This run uses the ASAP7 PDK with modified .lib files. The gates' delay, capacitance and power values were changed, so the results differ from those of the original ASAP7. The other PDK files (.lef, .gds, wire RC) are unchanged.

## src/rtl/frog_move_ctrl.sv

```systemverilog
// Frog move-bus controller: key edge detection, boundary-checked moves, lives/score/win FSM.
// Optional auto-repeat of a held key is enabled with the AUTO_REPEAT_EN macro.
module frog_move_ctrl #(
  parameter int COLS          = 16,
  parameter int ROWS          = 16,
  parameter int START_X       = 7,
  parameter int START_Y       = 15,
  parameter int LIVES         = 3,
  parameter int REPEAT_CYCLES = 8
) (
  input  logic                       clk,
  input  logic                       reset,
  input  logic                       key_l,
  input  logic                       key_r,
  input  logic                       key_u,
  input  logic                       key_d,
  input  logic                       hit,
  output logic                       L,
  output logic                       R,
  output logic                       U,
  output logic                       D,
  output logic                       spawn,
  output logic                       clr,
  output logic [$clog2(COLS)-1:0]    frog_x,
  output logic [$clog2(ROWS)-1:0]    frog_y,
  output logic [7:0]                 score,
  output logic [$clog2(LIVES+1)-1:0] lives,
  output logic                       game_over
);

  localparam int XW = $clog2(COLS);
  localparam int YW = $clog2(ROWS);
  localparam int LW = $clog2(LIVES+1);

  localparam logic [XW-1:0] X_MAX   = XW'(COLS-1);
  localparam logic [YW-1:0] Y_MAX   = YW'(ROWS-1);
  localparam logic [XW-1:0] X_START = XW'(START_X);
  localparam logic [YW-1:0] Y_START = YW'(START_Y);
  localparam logic [XW-1:0] X_ONE   = XW'(1);
  localparam logic [YW-1:0] Y_ONE   = YW'(1);
  localparam logic [XW-1:0] X_ZERO  = XW'(0);
  localparam logic [YW-1:0] Y_ZERO  = YW'(0);
  localparam logic [LW-1:0] L_INIT  = LW'(LIVES);
  localparam logic [LW-1:0] L_ONE   = LW'(1);
  localparam logic [LW-1:0] L_ZERO  = LW'(0);

  typedef enum logic [2:0] {
    ST_SPAWN = 3'd0,
    ST_READY = 3'd1,
    ST_WIN   = 3'd2,
    ST_DEAD  = 3'd3,
    ST_OVER  = 3'd4
  } state_e;

  state_e          r_state;
  logic [3:0]      r_key_q;
  logic            r_l, r_r, r_u, r_d, r_spawn, r_clr, r_game_over;
  logic [XW-1:0]   r_x;
  logic [YW-1:0]   r_y;
  logic [7:0]      r_score;
  logic [LW-1:0]   r_lives;

  // Key vectors are ordered {U, D, L, R} so bit position encodes priority.
  logic [3:0]      w_keys;
  logic [3:0]      w_rise;
  logic [3:0]      w_sel;
  logic            w_allow;
  logic [XW-1:0]   w_nx;
  logic [YW-1:0]   w_ny;

  assign w_keys = {key_u, key_d, key_l, key_r};
  assign w_rise = w_keys & ~r_key_q;

`ifdef AUTO_REPEAT_EN
  localparam int RW = (REPEAT_CYCLES > 1) ? $clog2(REPEAT_CYCLES) : 1;
  localparam logic [RW-1:0] REP_LOAD = RW'(REPEAT_CYCLES-1);
  localparam logic [RW-1:0] REP_ZERO = RW'(0);
  localparam logic [RW-1:0] REP_ONE  = RW'(1);

  logic            r_rep_act;
  logic [3:0]      r_rep_dir;
  logic [RW-1:0]   r_rep_cnt;
  logic            w_rep_held;
  logic            w_rep_fire;

  assign w_rep_held = |(w_keys & r_rep_dir);
  assign w_rep_fire = r_rep_act & w_rep_held & (r_rep_cnt == REP_ZERO) & ~(|w_rise);
`endif

  // Pick one requested direction: fresh edges by priority, else a due repeat.
  always_comb begin
    w_sel = 4'b0000;
    if (w_rise[3]) begin
      w_sel = 4'b1000;
    end else if (w_rise[2]) begin
      w_sel = 4'b0100;
    end else if (w_rise[1]) begin
      w_sel = 4'b0010;
    end else if (w_rise[0]) begin
      w_sel = 4'b0001;
    end
`ifdef AUTO_REPEAT_EN
    else if (w_rep_fire) begin
      w_sel = r_rep_dir;
    end
`endif
    else begin
      w_sel = 4'b0000;
    end
  end

  // Boundary check and candidate next position for the selected direction.
  always_comb begin
    w_allow = 1'b0;
    w_nx    = r_x;
    w_ny    = r_y;
    case (w_sel)
      4'b1000: begin
        w_allow = (r_y != Y_ZERO);
        w_ny    = r_y - Y_ONE;
      end
      4'b0100: begin
        w_allow = (r_y != Y_MAX);
        w_ny    = r_y + Y_ONE;
      end
      4'b0010: begin
        w_allow = (r_x != X_ZERO);
        w_nx    = r_x - X_ONE;
      end
      4'b0001: begin
        w_allow = (r_x != X_MAX);
        w_nx    = r_x + X_ONE;
      end
      default: begin
        w_allow = 1'b0;
      end
    endcase
  end

  // Game FSM with registered move-bus pulses, position, lives and score.
  always_ff @(posedge clk or negedge reset) begin
    if (!reset) begin
      r_state     <= ST_SPAWN;
      r_key_q     <= 4'b0000;
      r_l         <= 1'b0;
      r_r         <= 1'b0;
      r_u         <= 1'b0;
      r_d         <= 1'b0;
      r_spawn     <= 1'b0;
      r_clr       <= 1'b0;
      r_game_over <= 1'b0;
      r_x         <= X_START;
      r_y         <= Y_START;
      r_score     <= 8'd0;
      r_lives     <= L_INIT;
`ifdef AUTO_REPEAT_EN
      r_rep_act   <= 1'b0;
      r_rep_dir   <= 4'b0000;
      r_rep_cnt   <= REP_ZERO;
`endif
    end else begin
      r_key_q <= w_keys;
      r_l     <= 1'b0;
      r_r     <= 1'b0;
      r_u     <= 1'b0;
      r_d     <= 1'b0;
      r_spawn <= 1'b0;
      r_clr   <= 1'b0;
      case (r_state)
        ST_SPAWN: begin
          r_x <= X_START;
          r_y <= Y_START;
          if (hit) begin
            r_state <= ST_DEAD;
            r_lives <= (r_lives != L_ZERO) ? (r_lives - L_ONE) : r_lives;
          end else begin
            r_spawn <= 1'b1;
            r_state <= ST_READY;
          end
        end
        ST_READY: begin
          if (hit) begin
            r_state <= ST_DEAD;
            r_lives <= (r_lives != L_ZERO) ? (r_lives - L_ONE) : r_lives;
          end else if (w_allow) begin
            r_u <= w_sel[3];
            r_d <= w_sel[2];
            r_l <= w_sel[1];
            r_r <= w_sel[0];
            r_x <= w_nx;
            r_y <= w_ny;
            if (w_sel[3] && (w_ny == Y_ZERO)) begin
              r_state <= ST_WIN;
            end else begin
              r_state <= ST_READY;
            end
          end else begin
            r_state <= ST_READY;
          end
        end
        ST_WIN: begin
          r_clr   <= 1'b1;
          r_score <= (r_score != 8'd255) ? (r_score + 8'd1) : r_score;
          r_state <= ST_SPAWN;
        end
        ST_DEAD: begin
          if (!hit) begin
            if (r_lives != L_ZERO) begin
              r_state <= ST_SPAWN;
            end else begin
              r_state     <= ST_OVER;
              r_game_over <= 1'b1;
            end
          end else begin
            r_state <= ST_DEAD;
          end
        end
        ST_OVER: begin
          r_game_over <= 1'b1;
          r_state     <= ST_OVER;
        end
        default: begin
          r_state <= ST_SPAWN;
        end
      endcase
`ifdef AUTO_REPEAT_EN
      // A fresh edge restarts the repeat; a blocked fresh move leaves it disarmed.
      if ((r_state != ST_READY) || hit) begin
        r_rep_act <= 1'b0;
      end else if (|w_rise) begin
        r_rep_act <= w_allow;
        r_rep_dir <= w_sel;
        r_rep_cnt <= REP_LOAD;
      end else if (!w_rep_held) begin
        r_rep_act <= 1'b0;
      end else if (w_rep_fire) begin
        r_rep_cnt <= REP_LOAD;
      end else if (r_rep_cnt != REP_ZERO) begin
        r_rep_cnt <= r_rep_cnt - REP_ONE;
      end else begin
        r_rep_cnt <= r_rep_cnt;
      end
`endif
    end
  end

  assign L         = r_l;
  assign R         = r_r;
  assign U         = r_u;
  assign D         = r_d;
  assign spawn     = r_spawn;
  assign clr       = r_clr;
  assign frog_x    = r_x;
  assign frog_y    = r_y;
  assign score     = r_score;
  assign lives     = r_lives;
  assign game_over = r_game_over;

endmodule
```

## config.mk

```make
export PLATFORM = asap7
export DESIGN_NAME = frog_move_ctrl
export DESIGN_NICKNAME = d
export VERILOG_FILES = /design/src/rtl/frog_move_ctrl.sv
export SDC_FILE = /design/constraint.sdc
export NUM_CORES = 1
export LEC_CHECK = 0
export ABC_CLOCK_PERIOD_IN_PS = 285
export BC_NLDM_LIB_FILES = /design/modified/asap7sc7p5t_AO_RVT_FF_nldm_211120.lib /design/modified/asap7sc7p5t_INVBUF_RVT_FF_nldm_220122.lib /design/modified/asap7sc7p5t_OA_RVT_FF_nldm_211120.lib /design/modified/asap7sc7p5t_SIMPLE_RVT_FF_nldm_211120.lib /design/modified/asap7sc7p5t_SEQ_RVT_FF_nldm_220123.lib
export BUFFER_PORTS_ARGS = -buffer_cell BUFx2_ASAP7_75t_R
export CAP_MARGIN = 20
export CORE_ASPECT_RATIO = 0.75
export CORE_UTILIZATION = 51
export CORNER = BC
export DETAILED_ROUTE_END_ITERATION = 7
export HOLD_SLACK_MARGIN = 15.0
export PLACE_DENSITY = 0.79
export SLEW_MARGIN = 10
export SYNTH_ARGS = -nofsm -noshare
export SYNTH_HDL_FRONTEND = slang
export SYNTH_SLANG_ARGS = --single-unit
```

## constraint.sdc

```tcl
# times in ps, capacitances in fF
create_clock -name clk -period 285 [get_ports clk]
set_input_delay 14.25 -clock clk [delete_from_list [all_inputs] [get_ports clk]]
set_output_delay 14.25 -clock clk [all_outputs]
set_load 0.5 [all_outputs]
```

## asap7_excerpts/config.mk

```make
# Excerpt of asap7/config.mk
# A value set with ?= is a default, which the design's own settings replace.
export DONT_USE_CELLS          = *x1p*_ASAP7* *xp*_ASAP7*
export DONT_USE_CELLS          += SDF* ICG*
export IO_PLACER_H             ?= M4
export IO_PLACER_V             ?= M5
export PLACE_DENSITY ?= 0.60
export MIN_ROUTING_LAYER       ?= M2
export MIN_CLK_ROUTING_LAYER   ?= M4
export MAX_ROUTING_LAYER       ?= M7
```

## asap7_excerpts/tech.lef

```lef
# Excerpt of asap7/lef/asap7_tech_1x_201209.lef
LAYER M2
  TYPE ROUTING ;
  DIRECTION HORIZONTAL ;
  WIDTH 0.018 ;
  PITCH 0.045 0.036 ;
END M2
LAYER M3
  TYPE ROUTING ;
  DIRECTION VERTICAL ;
  PITCH 0.036 ;
  WIDTH 0.018 ;
END M3
LAYER M4
  TYPE ROUTING ;
  DIRECTION HORIZONTAL ;
  PITCH 0.048 ;
  WIDTH 0.024 ;
END M4
LAYER M5
  TYPE ROUTING ;
  DIRECTION VERTICAL ;
  PITCH 0.048 ;
  WIDTH 0.024 ;
END M5
LAYER M6
  TYPE ROUTING ;
  DIRECTION HORIZONTAL ;
  PITCH 0.064 ;
  WIDTH 0.032 ;
END M6
LAYER M7
  TYPE ROUTING ;
  DIRECTION VERTICAL ;
  PITCH 0.064 ;
  WIDTH 0.032 ;
  TYPE ROUTING ;
  DIRECTION VERTICAL ;
END M7
# Excerpt of asap7/lef/asap7sc7p5t_28_R_1x_220121a.lef
SITE asap7sc7p5t
  CLASS CORE ;
  SIZE 0.054 BY 0.270 ;
END asap7sc7p5t
```

## asap7_excerpts/setRC.tcl

```tcl
# Excerpt of asap7/setRC.tcl
# kohm/um and fF/um, for estimates until the routed wires are extracted.
set_layer_rc -layer M2 -resistance 4.62311E-02 -capacitance 1.84542E-01
set_layer_rc -layer M3 -resistance 3.63251E-02 -capacitance 1.53955E-01
set_layer_rc -layer M4 -resistance 2.03083E-02 -capacitance 1.89434E-01
set_layer_rc -layer M5 -resistance 1.93005E-02 -capacitance 1.71593E-01
set_layer_rc -layer M6 -resistance 1.18619E-02 -capacitance 1.76146E-01
set_layer_rc -layer M7 -resistance 1.25311E-02 -capacitance 1.47030E-01
set_wire_rc -signal -resistance 3.23151E-02 -capacitance 1.73323E-01
set_wire_rc -clock -resistance 5.13971E-02 -capacitance 1.44549E-01
```

## asap7_excerpts/modified/cells.lib

```liberty
/* modified .lib: these are not the original PDK's values */
/* An excerpt, not the whole library; the values are the modified ones that the flow read. Cells:
   for some kinds of gate, the type with the most total area after synthesis (run 1). It also covers
   part of the worst setup path after synthesis (run 1). Delay tables are given for some arcs of
   that path, cut to the rows and columns near its slews and loads. Where several tables fit an
   arc's edges, the slowest sets its delay; tables that set no delay on this path are left out. The
   other tables are samples, cut to their first index points. All files have the units and
   conditions of the first. Other cells, attributes and tables are omitted. */
/* /design/modified/asap7sc7p5t_AO_RVT_FF_nldm_211120.lib (modified) */
library (asap7sc7p5t_AO_RVT_FF_nldm_211120) {
  delay_model : table_lookup;
  capacitive_load_unit (1,ff);
  leakage_power_unit : "1pW";
  time_unit : "1ps";
  voltage_unit : "1V";
  input_threshold_pct_fall : 50;
  input_threshold_pct_rise : 50;
  nom_voltage : 0.77;
  output_threshold_pct_fall : 50;
  output_threshold_pct_rise : 50;
  slew_lower_threshold_pct_fall : 10;
  slew_lower_threshold_pct_rise : 10;
  slew_upper_threshold_pct_fall : 90;
  slew_upper_threshold_pct_rise : 90;
  lu_table_template (delay_template_7x7_x1) {
    variable_1 : input_net_transition;
    variable_2 : total_output_net_capacitance;
  }
  cell (AO22x1_ASAP7_75t_R) {
    area : 0.13122;
    pin (Y) {
      direction : output;
      function : "(A1 * A2) + (B1 * B2)";
      timing () {
        related_pin : "B1";
        timing_sense : positive_unate;
        timing_type : combinational;
        when : "(!A1 * A2 * B2)";
        cell_fall (delay_template_7x7_x1) {
          index_1 ("20, 40");
          index_2 ("2.88, 5.76, 11.52");
          values ( \
            "27.3145, 34.0849, 46.944", \
            "32.4496, 39.2588, 51.9945" \
          );
        }
      }
    }
    pin (A1) {
      direction : input;
      capacitance : 0.440028;
    }
    pin (A2) {
      direction : input;
      capacitance : 0.478159;
    }
    pin (B1) {
      direction : input;
      capacitance : 0.465855;
    }
    pin (B2) {
      direction : input;
      capacitance : 0.494097;
    }
  }
  cell (AO32x1_ASAP7_75t_R) {
    area : 0.11664;
    leakage_power () {
      value : 37.2827;
    }
    pin (Y) {
      direction : output;
      function : "(A1 * A2 * A3) + (B1 * B2)";
    }
    pin (A1) {
      direction : input;
      capacitance : 0.589289;
    }
    pin (A2) {
      direction : input;
      capacitance : 0.497921;
    }
    pin (A3) {
      direction : input;
      capacitance : 0.548495;
    }
    pin (B1) {
      direction : input;
      capacitance : 0.515064;
    }
    pin (B2) {
      direction : input;
      capacitance : 0.469674;
    }
  }
  cell (AO33x2_ASAP7_75t_R) {
    area : 0.1458;
    pin (Y) {
      direction : output;
      function : "(A1 * A2 * A3) + (B1 * B2 * B3)";
      timing () {
        related_pin : "B1";
        timing_sense : positive_unate;
        timing_type : combinational;
        when : "(A1 * A2 * !A3 * B2 * B3)";
        cell_fall (delay_template_7x7_x1) {
          index_1 ("5, 10, 20");
          index_2 ("1.44, 2.88");
          values ( \
            "25.8864, 28.6641", \
            "27.0437, 29.8558", \
            "29.7402, 32.5479" \
          );
        }
      }
    }
    pin (A1) {
      direction : input;
      capacitance : 0.578603;
    }
    pin (A2) {
      direction : input;
      capacitance : 0.510358;
    }
    pin (A3) {
      direction : input;
      capacitance : 0.54578;
    }
    pin (B1) {
      direction : input;
      capacitance : 0.614123;
    }
    pin (B2) {
      direction : input;
      capacitance : 0.552358;
    }
    pin (B3) {
      direction : input;
      capacitance : 0.575022;
    }
  }
}
/* /design/modified/asap7sc7p5t_INVBUF_RVT_FF_nldm_220122.lib (modified) */
library (asap7sc7p5t_INVBUF_RVT_FF_nldm_211120) {
  lu_table_template (delay_template_7x7_x1) {
    variable_1 : input_net_transition;
    variable_2 : total_output_net_capacitance;
  }
  power_lut_template (power_template_7x7_x1) {
    variable_1 : input_transition_time;
    variable_2 : total_output_net_capacitance;
  }
  cell (BUFx2_ASAP7_75t_R) {
    area : 0.0729;
    leakage_power () {
      value : 42.6195;
    }
    pin (Y) {
      direction : output;
      function : "A";
      timing () {
        related_pin : "A";
        timing_sense : positive_unate;
        timing_type : combinational;
        cell_fall (delay_template_7x7_x1) {
          index_1 ("5, 10, 20, 40");
          index_2 ("5.76, 11.52");
          values ( \
            "16.8963, 22.9358", \
            "18.2972, 24.3349", \
            "21.0264, 27.0274", \
            "25.3878, 31.4676" \
          );
        }
      }
    }
    pin (A) {
      direction : input;
      capacitance : 0.69245;
    }
  }
  cell (INVx1_ASAP7_75t_R) {
    area : 0.04374;
    leakage_power () {
      value : 24.4622;
    }
    pin (Y) {
      direction : output;
      function : "!A";
      timing () {
        related_pin : "A";
        timing_sense : negative_unate;
        timing_type : combinational;
        cell_fall (delay_template_7x7_x1) {
          index_1 ("20, 40, 80, 160");
          index_2 ("0.72, 1.44, 2.88");
          values ( \
            "7.14374, 9.75379, 13.7845", \
            "8.97698, 12.496, 17.9465", \
            "11.1419, 15.864, 23.0602", \
            "13.482, 19.7807, 29.4364" \
          );
        }
      }
      internal_power () {
        related_pin : "A";
        rise_power (power_template_7x7_x1) {
          index_1 ("5, 10, 20");
          index_2 ("0.72, 1.44");
          values ( \
            "0.224804, 0.231528", \
            "0.216448, 0.220494", \
            "0.219367, 0.220948" \
          );
        }
      }
    }
    pin (A) {
      direction : input;
      capacitance : 0.779436;
    }
  }
}
/* /design/modified/asap7sc7p5t_OA_RVT_FF_nldm_211120.lib (modified) */
library (asap7sc7p5t_OA_RVT_FF_nldm_211120) {
  lu_table_template (delay_template_7x7_x1) {
    variable_1 : input_net_transition;
    variable_2 : total_output_net_capacitance;
  }
  cell (OAI21x1_ASAP7_75t_R) {
    area : 0.11664;
    leakage_power () {
      value : 65.018;
    }
    pin (Y) {
      direction : output;
      function : "(!A1 * !A2) + (!B)";
      timing () {
        related_pin : "A1";
        timing_sense : negative_unate;
        timing_type : combinational;
        cell_rise (delay_template_7x7_x1) {
          index_1 ("5, 10");
          index_2 ("0.72, 1.44, 2.88");
          values ( \
            "7.92906, 9.92164, 13.7769", \
            "9.4947, 11.456, 15.323" \
          );
        }
      }
    }
    pin (A1) {
      direction : input;
      capacitance : 1.32595;
    }
    pin (A2) {
      direction : input;
      capacitance : 1.15444;
    }
    pin (B) {
      direction : input;
      capacitance : 1.47541;
    }
  }
}
/* /design/modified/asap7sc7p5t_SIMPLE_RVT_FF_nldm_211120.lib (modified) */
library (asap7sc7p5t_SIMPLE_RVT_FF_nldm_250407) {
  lu_table_template (delay_template_7x7) {
    variable_1 : input_net_transition;
    variable_2 : total_output_net_capacitance;
  }
  power_lut_template (power_template_7x7) {
    variable_1 : input_transition_time;
    variable_2 : total_output_net_capacitance;
  }
  cell (AND2x2_ASAP7_75t_R) {
    area : 0.08748;
    cell_leakage_power : 67.6282;
    leakage_power () {
      value : 67.6282;
    }
    pin (Y) {
      direction : output;
      function : "(A * B)";
      timing () {
        related_pin : "A";
        timing_sense : positive_unate;
        timing_type : combinational;
        cell_rise (delay_template_7x7) {
          index_1 ("5, 10, 20");
          index_2 ("1.44, 2.88, 5.76");
          values ( \
            "21.2567, 24.8965, 31.1751", \
            "22.6755, 26.3118, 32.5822", \
            "25.2077, 28.8633, 35.1522" \
          );
        }
      }
      internal_power () {
        related_pin : "B";
        rise_power (power_template_7x7) {
          index_1 ("5, 10");
          index_2 ("1.44, 2.88");
          values ( \
            "0.975931, 1.00852", \
            "0.961174, 0.989661" \
          );
        }
      }
    }
    pin (A) {
      direction : input;
      capacitance : 0.667322;
    }
    pin (B) {
      direction : input;
      capacitance : 0.680873;
    }
  }
  cell (FAx1_ASAP7_75t_R) {
    area : 0.20412;
    cell_leakage_power : 94.5295;
    leakage_power () {
      value : 94.5295;
    }
    pin (CON) {
      direction : output;
      function : "(!A * !B) + (!A * !CI) + (!B * !CI)";
      timing () {
        related_pin : "CI";
        timing_sense : negative_unate;
        timing_type : combinational;
        when : "(!A * B)";
        cell_rise (delay_template_7x7) {
          index_1 ("5, 10, 20");
          index_2 ("0.72, 1.44, 2.88");
          values ( \
            "19.4037, 24.9941, 35.8966", \
            "21.4563, 27.0828, 38.0637", \
            "25.8939, 31.4952, 42.4875" \
          );
        }
      }
    }
    pin (SN) {
      direction : output;
      function : "(A * B * !CI) + (A * !B * CI) + (!A * B * CI) + (!A * !B * !CI)";
    }
    pin (A) {
      direction : input;
      capacitance : 2.24761;
    }
    pin (B) {
      direction : input;
      capacitance : 2.46618;
    }
    pin (CI) {
      direction : input;
      capacitance : 1.81642;
    }
  }
  cell (NAND2x1_ASAP7_75t_R) {
    area : 0.08748;
    cell_leakage_power : 32.13;
    leakage_power () {
      value : 32.13;
    }
    pin (Y) {
      direction : output;
      function : "(!A) + (!B)";
      timing () {
        related_pin : "A";
        timing_sense : negative_unate;
        timing_type : combinational;
        cell_rise (delay_template_7x7) {
          index_1 ("5, 10");
          index_2 ("0.72, 1.44, 2.88");
          values ( \
            "7.44474, 9.36691, 13.1033", \
            "9.01822, 10.9519, 14.7137" \
          );
        }
      }
    }
    pin (A) {
      direction : input;
      capacitance : 0.938713;
    }
    pin (B) {
      direction : input;
      capacitance : 0.940078;
    }
  }
  cell (NOR2x1_ASAP7_75t_R) {
    area : 0.08748;
    cell_leakage_power : 20.1841;
    leakage_power () {
      value : 20.1841;
    }
    pin (Y) {
      direction : output;
      function : "(!A * !B)";
      timing () {
        related_pin : "A";
        timing_sense : negative_unate;
        timing_type : combinational;
        cell_rise (delay_template_7x7) {
          index_1 ("5, 10");
          index_2 ("0.72, 1.44");
          values ( \
            "8.03138, 10.2675", \
            "9.47399, 11.7814" \
          );
        }
      }
    }
    pin (A) {
      direction : input;
      capacitance : 1.11123;
    }
    pin (B) {
      direction : input;
      capacitance : 1.12627;
    }
  }
  cell (OR3x1_ASAP7_75t_R) {
    area : 0.08748;
    pin (Y) {
      direction : output;
      function : "(A) + (B) + (C)";
      timing () {
        related_pin : "A";
        timing_sense : positive_unate;
        timing_type : combinational;
        cell_fall (delay_template_7x7) {
          index_1 ("5, 10, 20, 40");
          index_2 ("0.72, 1.44, 2.88, 5.76");
          values ( \
            "25.1987, 28.7889, 34.7432, 45.0836", \
            "26.9228, 30.4996, 36.463, 46.8094", \
            "30.9106, 34.4844, 40.4481, 50.7989", \
            "37.1465, 40.8415, 46.9588, 57.5193" \
          );
        }
      }
    }
    pin (A) {
      direction : input;
      capacitance : 0.549104;
    }
    pin (B) {
      direction : input;
      capacitance : 0.515077;
    }
    pin (C) {
      direction : input;
      capacitance : 0.542865;
    }
  }
  cell (OR4x1_ASAP7_75t_R) {
    area : 0.10206;
    cell_leakage_power : 36.1938;
    leakage_power () {
      value : 36.1938;
    }
    pin (Y) {
      direction : output;
      function : "(A) + (B) + (C) + (D)";
    }
    pin (A) {
      direction : input;
      capacitance : 0.551821;
    }
    pin (B) {
      direction : input;
      capacitance : 0.515462;
    }
    pin (C) {
      direction : input;
      capacitance : 0.514361;
    }
    pin (D) {
      direction : input;
      capacitance : 0.529572;
    }
  }
  cell (TIEHIx1_ASAP7_75t_R) {
    area : 0.04374;
    cell_leakage_power : 0.527556;
    leakage_power () {
      value : 0.527556;
    }
    pin (H) {
      direction : output;
      function : "1";
    }
  }
  cell (XNOR2x2_ASAP7_75t_R) {
    area : 0.16038;
    cell_leakage_power : 95.7063;
    leakage_power () {
      value : 95.7063;
    }
    pin (Y) {
      direction : output;
      function : "(A * B) + (!A * !B)";
      timing () {
        related_pin : "A";
        timing_sense : non_unate;
        timing_type : combinational;
        cell_rise (delay_template_7x7) {
          index_1 ("5, 10, 20");
          index_2 ("1.44, 2.88");
          values ( \
            "18.4544, 20.4724", \
            "19.4827, 21.5055", \
            "21.2825, 23.3027" \
          );
        }
      }
    }
    pin (A) {
      direction : input;
      capacitance : 0.984838;
    }
    pin (B) {
      direction : input;
      capacitance : 0.923049;
    }
  }
}
/* /design/modified/asap7sc7p5t_SEQ_RVT_FF_nldm_220123.lib (modified) */
library (asap7sc7p5t_SEQ_RVT_FF_nldm_220123) {
  lu_table_template (delay_template_7x7) {
    variable_1 : input_net_transition;
    variable_2 : total_output_net_capacitance;
  }
  power_lut_template (passive_power_template_7x1) {
    variable_1 : input_transition_time;
  }
  cell (DFFASRHQNx1_ASAP7_75t_R) {
    area : 0.37908;
    leakage_power () {
      value : 108.682;
    }
    pin (QN) {
      direction : output;
      function : "IQN";
      timing () {
        related_pin : "CLK";
        timing_sense : non_unate;
        timing_type : rising_edge;
        cell_fall (delay_template_7x7) {
          index_1 ("5, 10, 20");
          index_2 ("0.72, 1.44, 2.88");
          values ( \
            "50.7661, 56.2126, 64.9917", \
            "52.8959, 58.3493, 67.1294", \
            "56.791, 62.2357, 71.0277" \
          );
        }
      }
    }
    pin (CLK) {
      direction : input;
      capacitance : 0.538373;
      internal_power () {
        when : "(!D * !RESETN * !SETN * !QN)";
        rise_power (passive_power_template_7x1) {
          index_1 ("5, 10");
          values ( \
            "0.38802, 0.382406" \
          );
        }
      }
    }
    pin (D) {
      direction : input;
      capacitance : 0.667069;
    }
    pin (RESETN) {
      direction : input;
      capacitance : 0.859113;
    }
    pin (SETN) {
      direction : input;
      capacitance : 1.24597;
    }
    ff (IQN,IQNN) {
      clear : "!SETN";
      clocked_on : "CLK";
      next_state : "!D";
      preset : "!RESETN";
    }
  }
}
```

Results with the modified .lib:
Word-level counts from Yosys, hierarchy flattened. Index checks and enable logic that the tools add are counted.

Eq/ne operators: 16. Bitwise logic cells: 2. Multiplexer cells: 38. Add/subtract/negate cells: 6. Reduce and logical (&&, ||, !) cells: 14.

Operator list (number): case mux 4 bit (2 select lines) (4); 2-to-1 mux 4 bit (5); 2-to-1 mux 1 bit (18); 2-to-1 mux 3 bit (5); case mux 3 bit (4 select lines) (1); AND reduction 3 bit (3); adder 4 x 1 -> 4 bit (second input constant) (2); adder 8 x 1 -> 8 bit (second input constant) (1); inequality test 2 bit (second input constant) (4); inequality test 4 bit (second input constant) (2); inequality test 8 bit (second input constant) (1); nonzero test 4 bit (2); subtractor 4 x 1 -> 4 bit (second input constant) (2); equality test 3 x 2 -> 1 bit (second input constant) (2); 2-to-1 mux 2 bit (3); nonzero test 2 bit (3); AND 4 bit (1); equality test 4 x 1 -> 1 bit (second input constant) (1); equality test 4 x 2 -> 1 bit (second input constant) (1); equality test 4 x 3 -> 1 bit (second input constant) (1); equality test 4 bit (second input constant) (1); zero test 4 bit (1); NOT 4 bit (1); case mux 1 bit (4 select lines) (1); 10 further kinds (10).

Bits in registers: 32. Output and inout bits: 25. Input port bits: 7. Logic and storage cells: 89.

Depth between registers and ports, before layout. Gate-level depths: netlist (run 1).

Word-level depth: 14. Mapped depth: 10. Mapped depth without buffers: 9.

Least setup slack after synthesis (run 1). Ideal clock, no wire load.

Path type: reg2reg. Start: reg r_key_q[3]. End: reg r_x[3], in the netlist frog_x[3]. Path buffers: 1. Setup slack: -26.3 ps. Cell stages (with the launch flop): 11. Library setup time: 7.9 ps. Clock period less this slack: 311.3 ps. Required time: 277.1 ps. Arrival time: 303.4 ps. Cell sequence: DFFASRHQNx1 -> AO22x1 -> OR3x1 -> BUFx2 -> FAx1 -> INVx1 -> FAx1 -> INVx1 -> OR3x1 -> AO33x2 -> AO32x1.

Word-level cells in the longest chain between the ends: 8. Elaborated cells between the ends (all ways): 15. Classes of those cells: eq/ne: 6; mux: 6; bitwise: 2; reduce/logical: 1.

Ends and longest elaborated chain: start: declaration (RTL line 56) `logic [3:0] r_key_q;`; start signal: assignment (RTL line 162) `r_key_q <= w_keys;`; NOT 4 bit (*) (RTL line 72) `assign w_rise = w_keys & ~r_key_q;`; AND 4 bit (*) (RTL line 72); 2-to-1 mux 4 bit (*) (RTL line 93) `if (w_rise[3]) begin`; equality test 4 x 1 -> 1 bit or equality test 4 x 2 -> 1 bit (tied branches) (RTL line 117) `case (w_sel)`; case mux 4 bit (2 select lines) (RTL line 117); 2-to-1 mux 4 bit (RTL line 185) `end else if (w_allow) begin`; 2-to-1 mux 4 bit (RTL line 182) `if (hit) begin`; case mux 4 bit (2 select lines) (RTL line 169) `case (r_state)`; end signal: assignment (RTL line 190) `r_x <= w_nx;`; end: declaration (RTL line 58) `logic [XW-1:0] r_x;`.

Every way passes the cells marked *; elsewhere a longest branch is shown, timed or not. The select of a mux whose other input is x is not followed. A chain may end at the register's enable or synchronous reset.

Worst setup path after layout (run 1).
Start: reg r_key_q[1]. End: reg r_x[3], in the netlist frog_x[3].

Word-level cells in the longest chain between the ends: 10. Elaborated cells between the ends (all ways): 17. Classes of those cells: eq/ne: 6; mux: 8; bitwise: 2; reduce/logical: 1.

Ends and longest elaborated chain: NOT 4 bit (*) (RTL line 72); AND 4 bit (*) (RTL line 72); 2-to-1 mux 2 bit (*) (RTL line 97) `end else if (w_rise[1]) begin`; 2-to-1 mux 3 bit (*) (RTL line 95) `end else if (w_rise[2]) begin`; 2-to-1 mux 4 bit (*) (RTL line 93); equality test 4 x 1 -> 1 bit or equality test 4 x 2 -> 1 bit (tied branches) (RTL line 117); case mux 4 bit (2 select lines) (RTL line 117); 2-to-1 mux 4 bit (RTL line 185); 2-to-1 mux 4 bit (RTL line 182); case mux 4 bit (2 select lines) (RTL line 169).

Marks and branches as above.

The excerpt's cells in the synthesized netlist (run 1).
Instances and area: DFFASRHQNx1 (number 32, area of all instances 12.131 sq um); INVx1 (number 36, area of all instances 1.575 sq um); AND2x2 (number 13, area of all instances 1.137 sq um); XNOR2x2 (number 6, area of all instances 0.962 sq um); AO32x1 (number 8, area of all instances 0.933 sq um); NOR2x1 (number 8, area of all instances 0.700 sq um); FAx1 (number 3, area of all instances 0.612 sq um); NAND2x1 (number 7, area of all instances 0.612 sq um); OR4x1 (number 6, area of all instances 0.612 sq um); OAI21x1 (number 4, area of all instances 0.467 sq um); OR3x1 (number 4, area of all instances 0.350 sq um); AO22x1 (number 2, area of all instances 0.262 sq um); BUFx2 (number 3, area of all instances 0.219 sq um); AO33x2 (number 1, area of all instances 0.146 sq um); TIEHIx1 (number 1, area of all instances 0.044 sq um); types not in the excerpt (16) (number 37, area of all instances 4.272 sq um); all cells (number 171, area of all instances 25.034 sq um).

Cell delays on the worst setup path before layout (run 1). Ideal clock, no wire load.

Path type: reg2reg. Clock arrival at the launching flip-flop: 0.0 ps.

Arc by arc: DFFASRHQNx1 (pins CLK -> QN, transitions rise -> fall, input slew 0.0 ps, fanout 4, output load 2.75 fF, arc delay 62.0 ps, arrival at the output 62.0 ps); AO22x1 (pins B1 -> Y, transitions fall -> fall, input slew 36.3 ps, fanout 6, output load 3.67 fF, arc delay 33.4 ps, arrival at the output 95.4 ps); OR3x1 (pins A -> Y, transitions fall -> fall, input slew 21.3 ps, fanout 1, output load 0.69 fF, arc delay 31.2 ps, arrival at the output 126.6 ps); BUFx2 (pins A -> Y, transitions fall -> fall, input slew 12.0 ps, fanout 6, output load 7.85 fF, arc delay 21.0 ps, arrival at the output 147.6 ps); FAx1 (pins CI -> CON, transitions fall -> rise, input slew 19.4 ps, fanout 1, output load 0.78 fF, arc delay 26.1 ps, arrival at the output 173.7 ps); INVx1 (pins A -> Y, transitions rise -> fall, input slew 39.7 ps, fanout 1, output load 1.82 fF, arc delay 13.9 ps, arrival at the output 187.6 ps); FAx1 (pins CI -> CON, transitions fall -> rise, input slew 17.1 ps, fanout 2, output load 1.25 fF, arc delay 28.8 ps, arrival at the output 216.3 ps); INVx1 (pins A -> Y, transitions rise -> fall, input slew 45.3 ps, fanout 1, output load 0.55 fF, arc delay 8.4 ps, arrival at the output 224.7 ps); OR3x1 (pins A -> Y, transitions fall -> fall, input slew 11.1 ps, fanout 2, output load 1.52 fF, arc delay 31.3 ps, arrival at the output 256.0 ps); AO33x2 (pins B1 -> Y, transitions fall -> fall, input slew 17.7 ps, fanout 1, output load 0.52 fF, arc delay 27.3 ps, arrival at the output 283.3 ps); AO32x1 (pins B1 -> Y, transitions fall -> fall, input slew 8.5 ps, fanout 1, output load 0.66 fF, arc delay 20.1 ps, arrival at the output 303.4 ps).

Arrival time: 303.4 ps. Required time: 277.1 ps. Setup slack: -26.3 ps.

Results with the modified .lib:
==> flow_metrics.tcl, run 1 <==
set metrics [dict create \
    vdd_drop_max_uv 8050 \
    drt.antenna.violating_nets 0 \
    tightest_slew_ps 88.4 \
    clock-sinks 32 \
    numCtsBuffers 5 \
    ios 32 \
    ys_ff_latch 32 \
    status "finished, violations left" \
    area_growth_pct 35.4 \
    drv_cap 0 \
    placeableCoreArea_sq_um 47.8 \
    avgSynthCellArea_sq_um 0.146 \
    fin_ws_ps -16.0 \
    critical_path_class "reg -> reg" \
    grt_pass1_vias 1727 \
    worst_setup_path_end_kind "flip-flop" \
    synthDistinctLibCells 31 \
    instances_no_fill 325 \
    r2r-start "r_key_q[1]$_DFF_PN0_" \
    hold_start "key_u" \
    reg2regPathDepth 9 \
    cts_tree "done" \
    period_needed_ps 301 \
    skew_ps 2.85 \
    ctsHtreeMaxLevel 2 \
    routed_wirelength_um 478 \
    clock_path_buffers 2 \
    worstHoldPathType "in -> reg" \
    failed_checks "negative setup slack" \
    finalCritPeriodShare 1.06 \
    die_w_um 10.1 \
    die_y_um 8.07 \
    clkSlewWorstSetupHoldPaths_ps 20 \
    drt_iter0_markers 38 \
    grt_usage 0.0753 \
    hold_end "r_key_q[3]$_DFF_PN0_" \
    drv_slew 0 \
    synth_seq_area_share 0.485 \
    via_per_inst 5.84 \
    place_inst 284 \
    powerDensity_nw_per_um2 23500 \
    rows 22 \
    rsz0062_at_grt "yes" \
    wl_per_cell_um 1.47 \
    setup_violations 1 \
    holdPathStages 5 \
    r2r_slack_ps -16 \
    drive_above_1_share 0.409 \
    cp.arrival_ps 331 \
    cts_root_buf "BUFx2" \
    die_area_sq_um 81.4 \
    cp-start-kind "flip-flop" \
    relSlewSlack 0.724 \
    worstPathRequired_ps 315 \
    gp_congestion 0.532 \
    worstPathMaxFanout 2 \
    r2r_end "frog_x[3]$_DFFE_PN0P_" \
    hold-worst-slack_ps 20.6 \
    max_freq_mhz 3320 \
    drc_errors 0 \
    synth_cells 171 \
    grt_max_degree 29 \
    hold_violations 0 \
    num-nets-final 290 \
    firstDrtPassIters 4 \
    grt_pass1_wl_um 774 \
    clk_latency_ps 33 \
    post-dp-hpwl_um 356 \
    synth_area_sq_um 25.0 \
    vias 1897 \
    diodes 0 \
    yosysWarnings 1 \
    p_leak_uw 0.0100 \
    start_util 0.524 \
    port_buffers 31 \
    grt_overflow 0 \
]
state kept, by name, summed over array words and instances, names as in the netlist:
name       count
D              1
spawn          1
r_key_q        4
frog_x         4
clr            1
frog_y         4
L              1
game_over      1
r_state        3
lives          2
U              1
R              1
score          8
area by class of cell:
type / instances / area (sq um)
Clock buffer: 7 / 0.671
Tap cell: 44 / 1.28
Timing Repair Buffer: 75 / 5.67
Clock inverter: 1 / 0.0729
Multi-Input combinational cell: 98 / 11.1
Sequential cell: 32 / 12.1
Tie cell: 32 / 1.40
Inverter: 36 / 1.59
Fill cell: 263 / 13.9
layout by cell type (no fill, tap or decap):
| master | Yosys | layout |
|---|---|---|
| AO22x2 | 0 | 1 |
| BUFx2 | 3 | 67 |
| AOI21x1 | 5 | 5 |
| OR5x1 | 2 | 2 |
| NAND2x1 | 7 | 6 |
| AND3x1 | 6 | 5 |
| OR4x1 | 6 | 6 |
| FAx1 | 3 | 3 |
| BUFx12 | 0 | 1 |
| XNOR2x2 | 6 | 6 |
| NOR2x1 | 8 | 8 |
| NAND3x1 | 1 | 1 |
| OA21x2 | 2 | 2 |
| AO21x1 | 3 | 3 |
| TIEHIx1 | 1 | 32 |
| AO32x1 | 8 | 8 |
| AOI211x1 | 1 | 1 |
| AND3x2 | 1 | 2 |
| AO33x2 | 1 | 1 |
| AND2x4 | 1 | 2 |
| AOI22x1 | 5 | 5 |
| OR2x2 | 3 | 3 |
| BUFx3 | 0 | 14 |
| INVx1 | 36 | 35 |
| DFFASRHQNx1 | 32 | 32 |
| INVx2 | 0 | 1 |
| AO22x1 | 2 | 1 |
| NOR3x1 | 1 | 1 |
| AND5x1 | 2 | 2 |
| OR3x1 | 4 | 4 |
| NAND2x2 | 1 | 2 |
| AND4x1 | 2 | 2 |
| AND2x2 | 13 | 12 |
| INVx3 | 0 | 1 |
| OAI21x1 | 4 | 4 |
cell families after synthesis:
logic type,after synthesis,share of synthesized area
other,1,0.00175
DFF,32,0.485
adders and majority gates,3,0.0245
AOI/OAI and AO/OA,31,0.150
xor gates and xnor gates,6,0.0384
and+or+nand+nor,58,0.223
buffers and inverters,40,0.0775
layer usage:
metal  GRT usage  vias to the layer above  wire [um]
M2         0.172                      987        174
M4        0.0336                       28         61
M3         0.137                      132        221
M5        0.0301                        0         22
M1             -                      750          -
M7             0                        -          0
M6             0                        0          0
stage by stage:
stage           util  worst slack (ps)  power [uW]  instance area, sq um  setup TNS (ps)
2_1_floorplan      -             -19.4         546                  26.4           -19.4
3_3_place_gp   0.639             -8.71         639                  30.5           -8.71
3_5_place_dp   0.639             -15.7         643                  30.5           -15.7
4_1_cts        0.701             -18.6         792                  33.5           -18.6
5_1_grt        0.709             -27.9         821                  33.9           -31.8
6_report       0.709             -16.0         797                  33.9           -16.0
cell usage after synthesis, drive strengths merged:
master / instances / share of area
AND4: 2 / 0.0082
NAND3: 1 / 0.0064
AO33: 1 / 0.0058
NOR3: 1 / 0.0064
OR5: 2 / 0.0093
NAND2: 8 / 0.030
OA21: 2 / 0.0082
DFFASRHQN: 32 / 0.48
OAI21: 4 / 0.019
XNOR2: 6 / 0.038
AND3: 7 / 0.025
AND5: 2 / 0.0093
TIEHI: 1 / 0.0017
AO21: 3 / 0.010
FA: 3 / 0.024
OR4: 6 / 0.024
OR2: 3 / 0.010
NOR2: 8 / 0.028
AO32: 8 / 0.037
AOI22: 5 / 0.029
AOI21: 5 / 0.023
AOI211: 1 / 0.0070
INV: 36 / 0.063
AO22: 2 / 0.010
OR3: 4 / 0.014
BUF: 4 / 0.015
AND2: 14 / 0.051
report_power, final:
part	leakage [uW]	total, uW	internal (uW)	switching [uW]
sequential	0.00207	269	224	44.6
clock	0.000276	138	76.0	61.7
combinational	0.00766	391	226	165
timing repair:
| action | CTS | global route |
|---|---|---|
| hold buffers | 30 | 0 |
| endpoints found under the hold margin | 40 | 0 |
| resized for setup | 1 | 3 |
| endpoints found under the setup margin | 2 | 4 |
| pin swaps | 5 | 5 |
| setup buffers | 0 | 3 |
how the worst max path moves through the flow:
stage | start | endpoint | slack (ps) | cells after the start
after CTS | r_key_q[1]$_DFF_PN0_ | frog_x[3]$_DFFE_PN0P_ | -19 | 9
after global placement | r_key_q[1]$_DFF_PN0_ | frog_x[3]$_DFFE_PN0P_ | -9 | 9
after detailed placement | r_key_q[1]$_DFF_PN0_ | frog_x[3]$_DFFE_PN0P_ | -16 | 9
final | r_key_q[1]$_DFF_PN0_ | frog_x[3]$_DFFE_PN0P_ | -16 | 9
after global routing | r_key_q[1]$_DFF_PN0_ | frog_x[3]$_DFFE_PN0P_ | -28 | 9
after floorplan | r_key_q[3]$_DFF_PN0_ | frog_x[3]$_DFFE_PN0P_ | -19 | 10
critical path, cell delays in order, from the launching register on:
cell	delay, ps
DFFASRHQNx1	63
AND2x2	28
OR3x1	35
FAx1	29
INVx1	17
FAx1	34
INVx1	9
OR3x1	32
AO33x2	28
AO32x1	20
(Power assumes the default switching activity.)
==> run 2: changes to the inputs <==
Settings changed: RECOVER_POWER set to 100.
Results with the modified .lib:
==> flow_metrics.tcl, run 2 (synthesis gave the netlist of run 1 again) <==
set metrics [dict create \
    status "finished, violations left" \
    failed_checks "negative setup slack" \
    placeableCoreArea_sq_um 47.8 \
    period_needed_ps 301 \
    ios 32 \
    hold_violations 0 \
    final_common_cell "BUFx2" \
    worstPathRequired_ps 315 \
    fin_ws_ps -16.0 \
    setup_violations 2 \
    worstPathMaxFanout 2 \
    cts_root_buf "BUFx2" \
    diodes 0 \
    cp.arrival_ps 331 \
    clkSlewWorstSetupHoldPaths_ps 20 \
    die_area_sq_um 81.4 \
    hold_start "key_u" \
    num-nets-final 290 \
    regArea_sq_um 12.1 \
    vdd_drop_max_uv 8040 \
    max_stage_delay_ps 63 \
    tightest_slew_ps 88.4 \
    post-place-ws_ps -15.7 \
    grt_max_degree 29 \
    clock-sinks 32 \
    critical_path_class "reg -> reg" \
    largest_register_ffs 8 \
    via_per_inst 5.84 \
    r2r-start "r_key_q[1]$_DFF_PN0_" \
    path_buf_inv 2 \
    firstDrtPassIters 4 \
    gp_congestion 0.532 \
    grt_pass1_wl_um 774 \
    clock_path_buffers 2 \
    drt_iter0_markers 42 \
    routed_wirelength_um 480 \
    relSlewSlack 0.724 \
    powerDensity_nw_per_um2 23500 \
    numCtsBuffers 5 \
    grt_usage 0.0753 \
    m3_length_um 222 \
    worstHoldPathType "in -> reg" \
    die_y_um 8.07 \
    ctsHtreeMaxLevel 2 \
    multi_input_area_sq_um 11.0 \
    critical_path.cell_chain "AND2x2 -> OR3x1 -> FAx1 -> INVx1 -> FAx1 -> INVx1 -> OR3x1 -> AO33x2 -> AO32x1" \
    rows 22 \
    start_util 0.524 \
    worst_path_max_delay_cell "DFFASRHQNx1" \
    grt_overflow 0 \
    fillCellCount 264 \
    rsz0062_at_grt "yes" \
    wl_m4_um 62 \
    area_growth_pct 34.9 \
    p_leak_uw 0.00987 \
    drv_cap 0 \
    drc_errors 0 \
    finalCritPeriodShare 1.06 \
    drive_above_1_share 0.399 \
    drt.antenna.violating_nets 0 \
    skew_ps 2.88 \
    clk_latency_ps 33 \
    cp-start-kind "flip-flop" \
    vias 1897 \
    setup_tns_ps -19.4 \
    port_buffers 31 \
    wl_m2_um 173 \
    worst_setup_path_end_kind "flip-flop" \
    cts_tree "done" \
    die_w_um 10.1 \
    post-dp-hpwl_um 356 \
    drv_slew 0 \
    max_freq_mhz 3320 \
    cp-startpoint "r_key_q[1]$_DFF_PN0_" \
    cp_top_family "simple AND/OR/NAND/NOR gates" \
    hold-worst-slack_ps 20.6 \
    layout_common_cells "BUFx2, INVx1, DFFASRHQNx1, TIEHIx1" \
    wl_per_cell_um 1.48 \
    grt_pass1_vias 1727 \
]
==> run 2: changes by cell type in the layout (fill, tap and decap cells not counted) <==
| cell | change |
|---|---|
| AND2x2 | +1 |
| AND2x4 | -1 |
| AND3x1 | +2 |
| AND3x2 | -2 |
| BUFx2 | +1 |
| BUFx3 | -1 |
| INVx1 | +1 |
| INVx2 | -1 |
==> run 2: worst reg2reg max path: stages, from the launching register on <==
cell and delay [ps]:
DFFASRHQNx1 63, AND2x2 28, OR3x1 35, FAx1 29, INVx1 17, FAx1 35, INVx1 9, OR3x1 33
AO33x2 28, AO32x1 20
==> run 2: layout make-up <==
type	count	area share
Sequential cell	32	0.359
Tap cell	44	0.0380
Clock inverter	1	0.00216
Multi-Input combinational cell	98	0.325
Tie cell	32	0.0415
Timing Repair Buffer	75	0.168
Clock buffer	7	0.0199
Inverter	36	0.0466
==> run 2: power breakdown <==
part / switching, uW / internal [uW]
combinational: 165 / 224
sequential: 44.5 / 224
clock: 61.8 / 76.0
total: 271 / 524
==> run 2: path summary, 6_finish.rpt <==
check                           cells after the start                     to  slack (ps)
worst max-delay path                                9  frog_x[3]$_DFFE_PN0P_         -16
worst min-delay path                                5   r_key_q[3]$_DFF_PN0_          21
worst max register to register                      9  frog_x[3]$_DFFE_PN0P_         -16
worst min register to register                      1   score[7]$_DFFE_PN0P_          52
max in group asynchronous                           7  frog_x[2]$_DFFE_PN1P_         187
min in group asynchronous                           7  frog_y[1]$_DFFE_PN1P_          26
==> run 2: per-layer routing <==
layer  vias to the layer above  GRT usage  part of all wire
M7                           -          0                 0
M6                           0          0                 0
M5                           0     0.0301             0.044
M4                          28     0.0336              0.13
M3                         132      0.137              0.46
M2                         987      0.172              0.36
M1                         750          -                 -
==> run 2: repair_timing <==
| action | CTS | global route |
|---|---|---|
| pin swaps | 5 | 5 |
| endpoints found under the setup margin | 2 | 4 |
| setup buffers | 0 | 3 |
| hold endpoints to repair | 40 | 0 |
| resized for setup | 1 | 3 |
| hold buffers | 30 | 0 |
| gates cloned | 0 | 0 |
==> run 2: through the flow <==
stage	power (uW)	cells	cell area (sq um)	util
floorplan	546	202	26.4	-
global placement	639	284	30.5	0.639
detailed placement	643	284	30.5	0.639
CTS	792	322	33.5	0.701
global route	818	325	33.8	0.707
finish	794	325	33.8	0.707
==> run 3: changes to the inputs <==
Settings changed: ABC_CLOCK_PERIOD_IN_PS 285 to 370, CORE_UTILIZATION 51 to 61, PLACE_DENSITY 0.79 to 0.88.
Clock period 285 ps to 370 ps, I/O delays scaled along.
Results with the modified .lib:
==> flow_metrics.tcl, run 3 (synthesis gave the netlist of run 1 again) <==
set metrics [dict create \
    status "complete, no violations" \
    hold-worst-slack_ps 16.2 \
    worst_path_max_delay_cell "DFFASRHQNx1" \
    rows 20 \
    r2r-start "r_key_q[3]$_DFF_PN0_" \
    fin_ws_ps 50.2 \
    drc_errors 0 \
    powerDensity_nw_per_um2 19400 \
    layout_common_cells "BUFx2, INVx1, DFFASRHQNx1, TIEHIx1, AND2x2" \
    clock-sinks 32 \
    drv_cap 0 \
    tightest_slew_ps 81.7 \
    grt_pass1_wl_um 841 \
    die_area_sq_um 70.9 \
    placeableCoreArea_sq_um 39.7 \
    max_stage_delay_ps 73 \
    fillCellCount 186 \
    firstDrtPassIters 4 \
    gp_congestion 0.505 \
    p_leak_uw 0.00924 \
    diodes 0 \
    routed_wirelength_um 508 \
    drv_slew 0 \
    final_common_cell "BUFx2" \
    setup_tns_ps 0 \
    drive_above_1_share 0.346 \
    ios 32 \
    p_seq_frac 0.351 \
    post-place-ws_ps 57.0 \
    area_growth_pct 28.7 \
    worstHoldPathType "in -> reg" \
    drt.antenna.violating_nets 0 \
    drt_iter0_markers 44 \
    worst_setup_path_end_kind "flip-flop" \
    vdd_drop_max_uv 6780 \
    cp-startpoint "r_key_q[3]$_DFF_PN0_" \
    cts_tree "done" \
    cp-start-kind "flip-flop" \
    cp_top_family "compound AO/OA/AOI/OAI gates" \
    rsz0062_at_grt "no" \
    cts_setup_buffers 0 \
    clk_latency_ps 35 \
    critical_path.cell_chain "AO22x1 -> OR3x1 -> FAx1 -> INVx1 -> FAx1 -> INVx1 -> OR3x1 -> AO33x2 -> AO32x1" \
    num-nets-final 272 \
    switchingPower_uw 208 \
    max_freq_mhz 3130 \
    r2r_end "frog_x[3]$_DFFE_PN0P_" \
    hold_violations 0 \
    worstPathRequired_ps 402 \
    final_util 0.813 \
    clock_power_share 0.231 \
    crit_path_end "frog_x[3]$_DFFE_PN0P_" \
    relSlewSlack 0.745 \
    cts_root_buf "BUFx2" \
    worstPathMaxFanout 6 \
    grt_usage 0.0940 \
    reg2regPathDepth 9 \
    numCtsBuffers 5 \
    finalCritPeriodShare 0.864 \
    critical_path_class "reg -> reg" \
    vias 1961 \
    clkSlewWorstSetupHoldPaths_ps 23 \
    grt_pass1_vias 1818 \
    switching_share 0.333 \
    wl_per_cell_um 1.68 \
    start_util 0.631 \
    post-dp-hpwl_um 333 \
    grt_max_degree 24 \
    skew_ps 3.64 \
    crit_cells 9 \
    largest_register_ffs 8 \
    period_needed_ps 320 \
    port_buffers 31 \
    cp.arrival_ps 352 \
    die_w_um 9.40 \
    r2r_slack_ps 50 \
    via_per_inst 6.47 \
    pwr-share-comb 0.418 \
    die_y_um 7.55 \
    intPower_uw 417 \
    ctsHtreeMaxLevel 2 \
    path_buf_inv 2 \
    setup_violations 0 \
    grt_overflow 0 \
    clock_path_buffers 2 \
]
[run 3: cell count changes in the layout (fill, tap and decap cells not counted), sizes merged]
cell | previous run | this run
INV | 37 | 36
BUF | 82 | 65
[run 3: routing by layer]
| layer | vias up | wire, um | track usage |
|---|---|---|---|
| M7 | - | 0 | 0 |
| M6 | 0 | 0 | 0 |
| M5 | 0 | 14 | 0.0255 |
| M4 | 30 | 82 | 0.0465 |
| M3 | 182 | 255 | 0.188 |
| M2 | 1035 | 156 | 0.203 |
| M1 | 714 | - | - |
[run 3: area by class of cell]
class                           instances  area (sq um)  area share
Multi-Input combinational cell         98          10.8       0.335
Sequential cell                        32          12.1       0.376
Clock buffer                            8          1.01      0.0312
Timing Repair Buffer                   57          4.16       0.129
Tie cell                               32          1.40      0.0434
Inverter                               36          1.57      0.0489
Tap cell                               40          1.17      0.0362
[run 3: power groups by stage]
stage               Sequential (uW)  Combinational [uW]  Clock [uW]
finish                          219                 261         144
global route                    222                 271         148
CTS                             219                 263         143
detailed placement              223                 253           0
global placement                222                 251           0
floorplan                       210                 210           0
[run 3: tightest hold or removal path, delay by kind of cell]
family	cells	cell delay [ps]
buffers and inverters	5	52
[run 3: repair_timing]
item / in CTS / in global routing
resized for setup: 0 / 0
hold buffers: 25 / 0
hold endpoints to repair: 40 / 0
endpoints found under the setup margin: 0 / 0
[run 3: metrics by stage]
step	instance area (sq um)	power, uW	std cells
finish	32.2	625	303
global route	32.2	641	303
CTS	32.4	625	303
detailed placement	29.5	476	270
global placement	29.5	473	270
floorplan	26.4	420	202
[run 3: how the worst min path moves through the flow]
stage / from / endpoint / cells past startpoint / slack [ps]
floorplan: reset / frog_x[0]$_DFFE_PN1P_ / 0 / -17
global placement: key_r / r_key_q[0]$_DFF_PN0_ / 1 / 16
detailed placement: key_r / r_key_q[0]$_DFF_PN0_ / 1 / 16
CTS: reset / lives[1]$_DFFE_PN1P_ / 5 / 16
global route: key_r / r_key_q[0]$_DFF_PN0_ / 5 / 16
finish: key_r / r_key_q[0]$_DFF_PN0_ / 5 / 16
